### config.mk
export PLATFORM = ihp-sg13g2
export DESIGN_NAME = w_clk_ctrl
export DESIGN_NICKNAME = d
export VERILOG_FILES = /design/src/rtl/w_clk_ctrl.sv
export SDC_FILE = /design/constraint.sdc
export NUM_CORES = 1
export LEC_CHECK = 0
export BUFFER_PORTS_ARGS = -buffer_cell sg13g2_buf_2
export CAP_MARGIN = 10
export CORE_AREA = 18 18 94 97
export DETAILED_ROUTE_END_ITERATION = 16
export DIE_AREA = 0 0 112 115
export PLACE_DENSITY = 0.72
export SYNTH_ARGS = -nofsm -noshare
export SYNTH_HDL_FRONTEND = slang
export SYNTH_SLANG_ARGS = --single-unit
### constraint.sdc
create_clock -name w_clk -period 2.2 [get_ports w_clk]
set_clock_uncertainty 0.1 [all_clocks]
set_input_delay 0.11 -clock w_clk [delete_from_list [all_inputs] [get_ports w_clk]]
set_output_delay 0.11 -clock w_clk [all_outputs]
set_load 0.01 [all_outputs]
### src/rtl/w_clk_ctrl.sv
// -----------------------------------------------------------------------------
// w_clk_ctrl : write-clock-domain controller for the asynchronous FIFO.
//
// Owns the write side of the FIFO pointer pair. It counts accepted writes in
// binary, exports the count as a Gray pointer for the read domain, and brings
// the read domain's Gray pointer across a two-flop synchroniser. The full,
// almost-full and fill-level outputs are computed from that synchronised
// pointer, so they are conservative: they catch up with reads late, but they
// never report more free space than there really is.
//
// Ports
//   w_clk          write clock; all state changes on its rising edge
//   wrst_n         asynchronous active-low reset
//   w_en           write request
//   r_ptr          Gray read pointer from the read domain (asynchronous)
//   ovf_clr        synchronous clear of w_overflow
//   w_inc          memory write strobe, w_en & !w_full (combinational)
//   w_addr         memory write address (low bits of the binary counter)
//   w_ptr          registered Gray write pointer exported to the read domain
//   w_full         registered full flag
//   w_almost_full  registered almost-full flag (free slots <= AFULL_SLACK)
//   w_level        registered conservative fill level, 0..DEPTH
//   w_overflow     sticky flag: a write was attempted while full
// -----------------------------------------------------------------------------
module w_clk_ctrl #(
    parameter int ADDRESS_SIZE = 4,
    parameter int AFULL_SLACK  = 2
) (
    input  logic                    w_clk,
    input  logic                    wrst_n,
    input  logic                    w_en,
    input  logic [ADDRESS_SIZE:0]   r_ptr,
    input  logic                    ovf_clr,
    output logic                    w_inc,
    output logic [ADDRESS_SIZE-1:0] w_addr,
    output logic [ADDRESS_SIZE:0]   w_ptr,
    output logic                    w_full,
    output logic                    w_almost_full,
    output logic [ADDRESS_SIZE:0]   w_level,
    output logic                    w_overflow
);

    localparam int PW    = ADDRESS_SIZE + 1;
    localparam int DEPTH = 1 << ADDRESS_SIZE;

    // A full FIFO has the write pointer exactly one lap ahead of the read
    // pointer; in Gray code that is the read pointer with its two MSBs flipped.
    localparam logic [PW-1:0] FULL_MASK    = PW'(2'd3) << (PW - 2);
    localparam logic [PW-1:0] AFULL_THRESH = PW'(DEPTH - AFULL_SLACK);

    // Gray to binary: each binary bit is the XOR of all Gray bits at or above it.
    function automatic logic [PW-1:0] gray_to_bin(input logic [PW-1:0] g);
        logic [PW-1:0] b;
        b[PW-1] = g[PW-1];
        for (int i = PW - 2; i >= 0; i--) begin
            b[i] = b[i+1] ^ g[i];
        end
        return b;
    endfunction

    function automatic logic [PW-1:0] bin_to_gray(input logic [PW-1:0] b);
        return b ^ (b >> 1);
    endfunction

    logic [PW-1:0] w_bin_r;
    logic [PW-1:0] w_ptr_r;
    logic [PW-1:0] wq1_rptr_r;
    logic [PW-1:0] wq2_rptr_r;
    logic          w_full_r;
    logic          w_afull_r;
    logic [PW-1:0] w_level_r;
    logic          w_ovf_r;

    logic          w_inc_s;
    logic [PW-1:0] w_bnext_s;
    logic [PW-1:0] w_gnext_s;
    logic [PW-1:0] rq_bin_s;
    logic [PW-1:0] level_next_s;
    logic          full_next_s;
    logic          afull_next_s;
    logic          ovf_next_s;

    // Next-state logic for the write counter, flags, level and overflow.
    always_comb begin
        w_inc_s      = w_en & ~w_full_r;
        w_bnext_s    = w_bin_r + {{(PW-1){1'b0}}, w_inc_s};
        w_gnext_s    = bin_to_gray(w_bnext_s);
        rq_bin_s     = gray_to_bin(wq2_rptr_r);
        // Modulo arithmetic across the extra pointer bit gives the true
        // distance even when the write pointer has lapped the read pointer.
        level_next_s = w_bnext_s - rq_bin_s;
        full_next_s  = (w_gnext_s == (wq2_rptr_r ^ FULL_MASK));
        afull_next_s = (level_next_s >= AFULL_THRESH) | full_next_s;
        // A write attempt while full sets the flag and beats a clear.
        if (w_en & w_full_r) begin
            ovf_next_s = 1'b1;
        end else if (ovf_clr) begin
            ovf_next_s = 1'b0;
        end else begin
            ovf_next_s = w_ovf_r;
        end
    end

    // Two-flop synchroniser bringing the Gray read pointer into w_clk.
    always_ff @(posedge w_clk or negedge wrst_n) begin
        if (!wrst_n) begin
            wq1_rptr_r <= {PW{1'b0}};
            wq2_rptr_r <= {PW{1'b0}};
        end else begin
            wq1_rptr_r <= r_ptr;
            wq2_rptr_r <= wq1_rptr_r;
        end
    end

    // Write counter, exported Gray pointer and registered status outputs.
    always_ff @(posedge w_clk or negedge wrst_n) begin
        if (!wrst_n) begin
            w_bin_r   <= {PW{1'b0}};
            w_ptr_r   <= {PW{1'b0}};
            w_full_r  <= 1'b0;
            w_afull_r <= 1'b0;
            w_level_r <= {PW{1'b0}};
            w_ovf_r   <= 1'b0;
        end else begin
            w_bin_r   <= w_bnext_s;
            w_ptr_r   <= w_gnext_s;
            w_full_r  <= full_next_s;
            w_afull_r <= afull_next_s;
            w_level_r <= level_next_s;
            w_ovf_r   <= ovf_next_s;
        end
    end

    assign w_inc         = w_inc_s;
    assign w_addr        = w_bin_r[ADDRESS_SIZE-1:0];
    assign w_ptr         = w_ptr_r;
    assign w_full        = w_full_r;
    assign w_almost_full = w_afull_r;
    assign w_level       = w_level_r;
    assign w_overflow    = w_ovf_r;

endmodule

==> results of run 1 <==
## final cells by class
cell class                 count  area (um^2)
multi-input combinational    126         1330
timing repair buffer          40          383
fill                         309         2520
inverter                      11         65.3
sequential                    27         1320
clock buffer                   5         72.6
clock inverter                 1         5.44
## flip-flops by register name, summed over array words and instances (netlist names)
register,count
wq1_rptr_r,5
w_bin_r,5
w_full,1
w_almost_full,1
wq2_rptr_r,5
w_level,5
w_ptr,4
w_overflow,1
## metal layers
metal / part of all wire / global-route usage / vias to the layer above
Metal5: 0 / 0 / -
Metal4: 0.066 / 0.00621 / 0
Metal3: 0.42 / 0.0835 / 48
Metal2: 0.52 / 0.155 / 561
Metal1: - / - / 677
## path summary, 6_finish.rpt
path,to,cells after the start
worst max-delay path,w_almost_full$_DFF_PN0_,8
worst min-delay path,w_overflow$_DFFE_PN0P_,4
worst max register to register,w_almost_full$_DFF_PN0_,8
worst min register to register,wq2_rptr_r[0]$_DFF_PN0_,0
max in group asynchronous,w_level[4]$_DFF_PN0_,3
min in group asynchronous,wq1_rptr_r[4]$_DFF_PN0_,1
## timing repair
action	4_1_cts	5_1_grt
hold buffers	5	0
setup buffers	0	0
hold endpoints to repair	5	0
## logic make-up (layout without fill, tap and decap cells)
| kind of cell | count (synthesis) | count (layout) |
|---|---|---|
| AO/OA/AOI/OAI | 32 | 32 |
| XOR/XNOR | 26 | 26 |
| buffers and inverters | 16 | 57 |
| flip-flops | 27 | 27 |
| multiplexers | 3 | 3 |
| AND/OR/NAND/NOR | 65 | 65 |
## worst max-delay path, stage by stage (launching register included)
cell and delay, ps:
dfrbpq_1 270, xnor2_1 220, xnor2_1 320, xnor2_1 170, mux2_1 190, a221oi_1 290, nand4_1 180, nand4_1 80
a21oi_1 70
## cells in the final DEF, fill, tap and decap left out, types with 2 or more instances in the layout
cell type      instances
a221oi_1               2
xnor2_1               19
dlygate4sd3_1          5
nand2_1               14
buf_4                  5
or2_1                  2
inv_1                 11
a21oi_1                7
mux2_1                 2
and2_1                 5
xor2_1                 7
nand2b_1               3
dfrbpq_1              27
buf_2                 26
nand3_1                5
nor2_1                13
o21ai_1               18
nand3b_1               4
a22oi_1                4
buf_1                  9
or3_1                  2
nand4_1                4
nor3_1                 8
## power breakdown
| part | total [mW] | switching [mW] | internal, mW |
|---|---|---|---|
| clock network | 0.184 | 0.0981 | 0.0853 |
| logic | 0.872 | 0.490 | 0.382 |
| registers | 0.963 | 0.0700 | 0.893 |
| total | 2.02 | 0.658 | 1.36 |
==> results.py, run 1 <==
metrics = {
    "outcome": {
        "status": "finished, final reports clean",
    },
    "detailed_routing": {
        "num_vias": 1286,
        "dr_wl_metal3_mm": 2.05,
        "routed_wl_mm": 4.91,
        "drt_iter0_drc": 135,
        "dr.pass1.iters": 4,
        "drt-metal2-wl_mm": 2.54,
        "metal4_wirelength_um": 326,
        "detail_route.vias_per_cell": 6.12,
        "wl_per_cell_um": 23.4,
        "drc": 0,
        "ant_nets": 0,
    },
    "timing": {
        "setup_viol": 0,
        "finalCriticalPeriod_ps": 2010,
        "relSlewSlack": 0.861,
        "post-route-period-util": 0.915,
        "drv_fanout": 0,
        "tns_ps": 0,
        "whs_ps": 17.6,
        "worst_slack_ps": 188,
        "drv_slew": 0,
        "max_freq_mhz": 497,
        "finalHoldViolCount": 0,
        "rsz0062_at_grt": "no",
        "tightest_slew_ps": 349,
    },
    "place": {
        "place_area_um2": 3020,
        "gp_congestion": 0.493,
        "place_hpwl_mm": 3.90,
        "place_inst": 199,
        "post-place-ws_ps": 224,
        "port_buffers": 26,
    },
    "floorplan": {
        "die_w_um": 112,
        "die-height_um": 115,
        "initial_core_util": 0.490,
        "die_area_um2": 12900,
        "rows": 20,
        "io_pins": 27,
        "core-area_um2": 5700,
        "num_tap_cells": 0,
    },
    "synthesis": {
        "synth_top_area_frac": 0.473,
        "synth_area_um2": 2790,
        "synth-compound-area-share": 0.112,
        "synthMuxAreaShare": 0.0201,
        "synth_nets": 178,
        "synth_most_common_cell": "dfrbpq_1",
        "yosysWarningCount": 1,
        "yosys.area_share.simple": 0.210,
        "synthTopCellsByCount": "27 x dfrbpq_1, 19 x xnor2_1, 18 x o21ai_1, 14 x nand2_1, 13 x nor2_1",
        "synth_comb_area_leader": "simple AND/OR/NAND/NOR gates",
        "ys_top_cells_by_area": "dfrbpq_1 47%, xnor2_1 9.9%, o21ai_1 5.8%",
        "syn_avg_cell_area_um2": 16.5,
        "synth_cell_types": 29,
        "ys.flop_type": "dfrbpq_1",
        "synth_top_cell_by_area": "dfrbpq_1",
        "ys_ff_latch": 27,
        "synth_xor_area_frac": 0.135,
        "syn_inst": 169,
        "ys_seq_area_frac": 0.473,
    },
    "setup_path": {
        "critPathKind": "reg2reg",
        "worstSetupStartpoint": "wq2_rptr_r[4]$_DFF_PN0_",
        "arrival_ps": 1990,
        "rrSetupSlack_ps": 190,
        "cp_max_fo": 7,
        "critPathRequiredTime_ps": 2170,
        "crit_path_start_kind": "register",
        "end_kind": "register",
        "r2r-start": "wq2_rptr_r[4]$_DFF_PN0_",
    },
    "global_routing": {
        "overflow": 0,
        "grt_usage": 0.0584,
        "grt_max_degree": 9,
        "antenna_found_initial": 0,
        "grt_pass1_vias": 1237,
        "grt_pass1_wl_mm": 8.01,
    },
    "cts": {
        "cts_root_buffer": "buf_4",
        "post_cts_resized": 0,
        "cts.sinks": 27,
        "clkLatencyLatePin_ps": 200,
        "cts_tree": "built",
        "path_clk_slew_ps": 50,
        "htreeDepth": 2,
        "cts_buffers": 5,
        "cts.path.max_buffers": 2,
    },
    "layout": {
        "stdcell_area_um2": 3180,
        "n_antenna_cell": 0,
        "syn_to_final_growth_pct": 13.8,
        "fin_util": 0.558,
        "layout.cells.non_filler": 210,
        "final_net_count": 220,
        "drive_gt1_frac": 0.167,
    },
    "pwr": {
        "p_total_mw": 2.02,
        "power_density_nw_per_um2": 635,
        "leakagePower_nw": 175,
        "ir_drop_v": 0.00523,
    },
    "hold_path": {
        "worst_hold_startpoint": "ovf_clr",
        "hp-class": "in2reg",
    },
    "run": {
        "maxCapViolCount": 0,
    },
}
No activity file was read; power rests on OpenSTA's default activity.
==> run 2, diff against run 1 <==
CORE_AREA = 24 24 100 103   (was 18 18 94 97)
DIE_AREA = 0 0 124 127   (was 0 0 112 115)
==> results.py, run 2 (synthesized netlist as in run 1, its figures left out) <==
metrics = {
    "layout": {
        "final_cell_mix": "27 x dfrbpq_1, 26 x buf_2, 19 x xnor2_1, 18 x o21ai_1, 14 x nand2_1",
        "drive_gt1_frac": 0.167,
        "fin_util": 0.555,
        "n_fill_cell": 313,
        "layout_commonest_cell": "dfrbpq_1",
        "syn_to_final_growth_pct": 13.8,
        "seq_area_um2": 1320,
        "n_antenna_cell": 0,
        "multi_input_area_um2": 1330,
        "final_net_count": 220,
    },
    "cts": {
        "cts_buffers": 5,
        "cts_tree": "built",
        "htreeDepth": 2,
        "post_cts_resized": 0,
        "clkLatencyLatePin_ps": 190,
        "postCtsSetupBuffers": 0,
        "cts.sinks": 27,
        "path_clk_slew_ps": 50,
        "cts.path.max_buffers": 2,
        "cts_root_buffer": "buf_4",
    },
    "setup_path": {
        "path_common_cell": "xnor2_1",
        "slowest_stage": "xnor2_1",
        "cp_max_fo": 7,
        "crit_chain": "xnor2_1, xnor2_1, xnor2_1, mux2_1, a221oi_1, nand4_1, nand4_1, a21oi_1",
        "crit_path_start_kind": "register",
        "worst-path-stages": 8,
        "cpPeakStageDelay_ps": 330,
        "arrival_ps": 1940,
        "reg2reg_depth": 8,
        "critPathKind": "reg2reg",
        "crit_family": "XOR/XNOR gates",
        "critPathRequiredTime_ps": 2170,
        "crit_buf_inv": 0,
        "end_kind": "register",
    },
    "timing": {
        "drv_fanout": 0,
        "tightest_slew_ps": 409,
        "relSlewSlack": 0.837,
        "tns_ps": 0,
        "drv_slew": 0,
        "setup_viol": 0,
        "max_freq_mhz": 508,
        "finalCriticalPeriod_ps": 1970,
        "post-route-period-util": 0.895,
        "finalHoldViolCount": 0,
        "rsz0062_at_grt": "no",
    },
    "detailed_routing": {
        "drc": 0,
        "num_vias": 1278,
        "wl_per_cell_um": 23.1,
        "routed_wl_mm": 4.86,
        "dr.pass1.iters": 4,
        "detail_route.vias_per_cell": 6.09,
        "dr_wl_metal3_mm": 2.09,
        "drt-metal2-wl_mm": 2.53,
        "metal4_wirelength_um": 235,
        "ant_nets": 0,
        "drt_iter0_drc": 110,
    },
    "global_routing": {
        "grt_usage": 0.0441,
        "grt_max_degree": 9,
        "antenna_found_initial": 0,
        "grt_pass1_wl_mm": 7.80,
        "grt_pass1_vias": 1261,
        "overflow": 0,
    },
    "run": {
        "maxCapViolCount": 0,
    },
    "floorplan": {
        "die-height_um": 127,
        "die_w_um": 124,
        "num_tap_cells": 0,
        "io_pins": 27,
        "initial_core_util": 0.487,
        "die_area_um2": 15700,
        "rows": 20,
        "core-area_um2": 5730,
    },
    "place": {
        "port_buffers": 26,
        "place_hpwl_mm": 3.97,
        "gp_congestion": 0.481,
    },
    "hold_path": {
        "min_path_cells": 4,
        "hp-class": "in2reg",
    },
    "pwr": {
        "ir_drop_v": 0.00846,
        "power_density_nw_per_um2": 634,
        "leakagePower_nw": 178,
    },
    "outcome": {
        "status": "finished, final reports clean",
    },
}
run 2: metrics by stage:
stage | total power [mW] | setup WS (ps) | cells | area, um^2 | hold slack [ps]
floorplan | 1.57 | 437 | 169 | 2790 | 42.2
global placement | 1.80 | 370 | 199 | 3020 | 84.6
detailed placement | 1.84 | 264 | 199 | 3020 | 84.5
CTS | 2.03 | 243 | 210 | 3180 | 19.0
global route | 2.15 | 48.1 | 210 | 3180 | 36.1
finish | 2.02 | 231 | 210 | 3180 | 33.9
run 2: final cells by class:
type / count / area share
clock buffers: 5 / 0.0228
clock inverters: 1 / 0.00171
inverters: 11 / 0.0205
multi-input cells: 126 / 0.419
flip-flops and latches: 27 / 0.416
repair buffers: 40 / 0.120
run 2: power breakdown:
part | switching [mW] | internal [mW] | total, mW
Clock | 0.0948 | 0.0853 | 0.180
Combinational | 0.488 | 0.383 | 0.871
Sequential | 0.0707 | 0.893 | 0.964
Total | 0.654 | 1.36 | 2.02
run 2: tightest hold or removal path: cells and delay by family:
family	cells	cell delay (ps)
AOI/OAI and AO/OA	1	70
buffers and inverters	3	120
run 2: final timing paths:
| kind | startpoint | to | slack [ps] |
|---|---|---|---|
| worst max-delay path | wq2_rptr_r[4]$_DFF_PN0_ | w_almost_full$_DFF_PN0_ | 230 |
| worst min-delay path | ovf_clr | w_overflow$_DFFE_PN0P_ | 30 |
| worst max register to register | wq2_rptr_r[4]$_DFF_PN0_ | w_almost_full$_DFF_PN0_ | 230 |
| worst min register to register | wq1_rptr_r[0]$_DFF_PN0_ | wq2_rptr_r[0]$_DFF_PN0_ | 100 |
| max in group asynchronous | wrst_n | wq2_rptr_r[0]$_DFF_PN0_ | 1430 |
| min in group asynchronous | wrst_n | w_ptr[3]$_DFF_PN0_ | 50 |
run 2: metal layers:
layer,vias up,share of wire,track usage
Metal1,678,-,-
Metal2,561,0.52,0.117
Metal3,39,0.43,0.0645
Metal4,0,0.048,0.00210
Metal5,-,0,0
run 2: timing repair:
item | in CTS | in global routing
hold buffers | 5 | 0
setup endpoints to repair | 0 | 0
endpoints found under the hold margin | 5 | 0
==> run 3, diff against run 2 <==
clock period = 1.9 ns   (was 2.2 ns; I/O delays follow)
==> results.py, run 3 (synthesized netlist as in run 1, its figures left out) <==
metrics = {
    "layout": {
        "drive_gt1_frac": 0.167,
        "final_cell_mix": "27 x buf_2, 27 x dfrbpq_1, 20 x buf_1, 19 x xnor2_1, 18 x o21ai_1",
        "syn_to_final_growth_pct": 17.3,
        "final_net_count": 232,
        "n_fill_cell": 319,
        "n_antenna_cell": 0,
        "fin_util": 0.572,
    },
    "setup_path": {
        "critPathKind": "reg2reg",
        "crit_path_start_kind": "register",
        "critPathRequiredTime_ps": 1880,
        "arrival_ps": 1730,
        "end_kind": "register",
        "cp_max_fo": 8,
    },
    "cts": {
        "path_clk_slew_ps": 50,
        "cts_root_buffer": "buf_4",
        "cts_buffers": 5,
        "htreeDepth": 2,
        "cts.path.max_buffers": 2,
        "clkLatencyLatePin_ps": 200,
        "cts_tree": "built",
        "cts.sinks": 27,
    },
    "timing": {
        "finalCriticalPeriod_ps": 1760,
        "post-route-period-util": 0.926,
        "finalHoldViolCount": 0,
        "relSlewSlack": 0.883,
        "tns_ps": 0,
        "rsz0062_at_grt": "no",
        "setup_viol": 0,
        "tightest_slew_ps": 293,
        "max_freq_mhz": 569,
        "drv_fanout": 0,
        "drv_slew": 0,
        "whs_ps": 7.20,
    },
    "floorplan": {
        "rows": 20,
        "die_w_um": 124,
        "die-height_um": 127,
        "io_pins": 27,
        "die_area_um2": 15700,
        "num_tap_cells": 0,
        "core-area_um2": 5730,
        "initial_core_util": 0.487,
    },
    "detailed_routing": {
        "metal4_wirelength_um": 289,
        "wl_per_cell_um": 23.4,
        "drt_iter0_drc": 93,
        "dr_wl_metal3_mm": 2.25,
        "num_vias": 1346,
        "dr.pass1.iters": 4,
        "drt-metal2-wl_mm": 2.65,
        "detail_route.vias_per_cell": 6.06,
        "routed_wl_mm": 5.19,
        "drc": 0,
        "ant_nets": 0,
    },
    "global_routing": {
        "antenna_found_initial": 0,
        "overflow": 0,
        "grt_pass1_vias": 1290,
        "grt_max_degree": 9,
        "grt_usage": 0.0463,
        "grt_pass1_wl_mm": 8.25,
    },
    "hold_path": {
        "hp-class": "in2reg",
    },
    "pwr": {
        "power_density_nw_per_um2": 731,
        "ir_drop_v": 0.00696,
        "leakagePower_nw": 171,
    },
    "run": {
        "maxCapViolCount": 0,
    },
    "place": {
        "gp_congestion": 0.482,
        "place_hpwl_mm": 4.05,
        "port_buffers": 26,
    },
    "outcome": {
        "status": "finished, final reports clean",
    },
}
[run 3: layout make-up]
type	instances	area, um^2	share of cell area
inverter	11	65.3	0.0199
clock inverter	1	5.44	0.00166
sequential	27	1320	0.404
timing repair buffer	52	472	0.144
multi-input combinational	126	1340	0.409
clock buffer	5	72.6	0.0221
[run 3: worst paths after layout]
| path | endpoint | startpoint | slack, ps | cells past startpoint |
|---|---|---|---|---|
| worst max-delay path | w_level[4]$_DFF_PN0_ | w_bin_r[2]$_DFF_PN0_ | 140 | 7 |
| worst min-delay path | w_overflow$_DFFE_PN0P_ | ovf_clr | 7 | 4 |
| worst max register to register | w_level[4]$_DFF_PN0_ | w_bin_r[2]$_DFF_PN0_ | 140 | 7 |
| worst min register to register | wq2_rptr_r[1]$_DFF_PN0_ | wq1_rptr_r[1]$_DFF_PN0_ | 100 | 0 |
| max in group asynchronous | w_level[3]$_DFF_PN0_ | wrst_n | 1130 | 3 |
| min in group asynchronous | w_overflow$_DFFE_PN0P_ | wrst_n | 30 | 1 |
[run 3: worst max-delay path, cell delays in order, from the launching register on]
cell      delay [ps]
dfrbpq_1         280
nand3b_1         220
nor2_2           190
xor2_1           290
nand3_1          220
and2_1           130
a22oi_1          100
xnor2_1          100
[run 3: power by group]
group          switching (mW)  internal, mW  total (mW)
registers              0.0821          1.03        1.12
clock network           0.121        0.0990       0.220
logic                   0.577         0.483        1.06
[run 3: per-stage QoR]
stage | instances | worst slack [ps] | cell area, um^2 | total power, mW
after floorplan | 169 | 137 | 2790 | 1.81
after global placement | 206 | 219 | 3070 | 2.11
after detailed placement | 206 | 166 | 3070 | 2.15
after CTS | 217 | 138 | 3230 | 2.38
after global routing | 222 | 1.50 | 3280 | 2.55
final | 222 | 141 | 3280 | 2.40
[run 3: timing repair]
item	4_1_cts	5_1_grt
setup endpoints to repair	0	2
setup buffers	0	5
hold buffers	5	0
resized for setup	0	1
endpoints found under the hold margin	5	0
[run 3: metal layers]
layer,share of wire,vias up,track usage
Metal1,-,702,-
Metal2,0.51,583,0.121
Metal3,0.43,61,0.0710
Metal5,0,-,0
Metal4,0.056,0,0
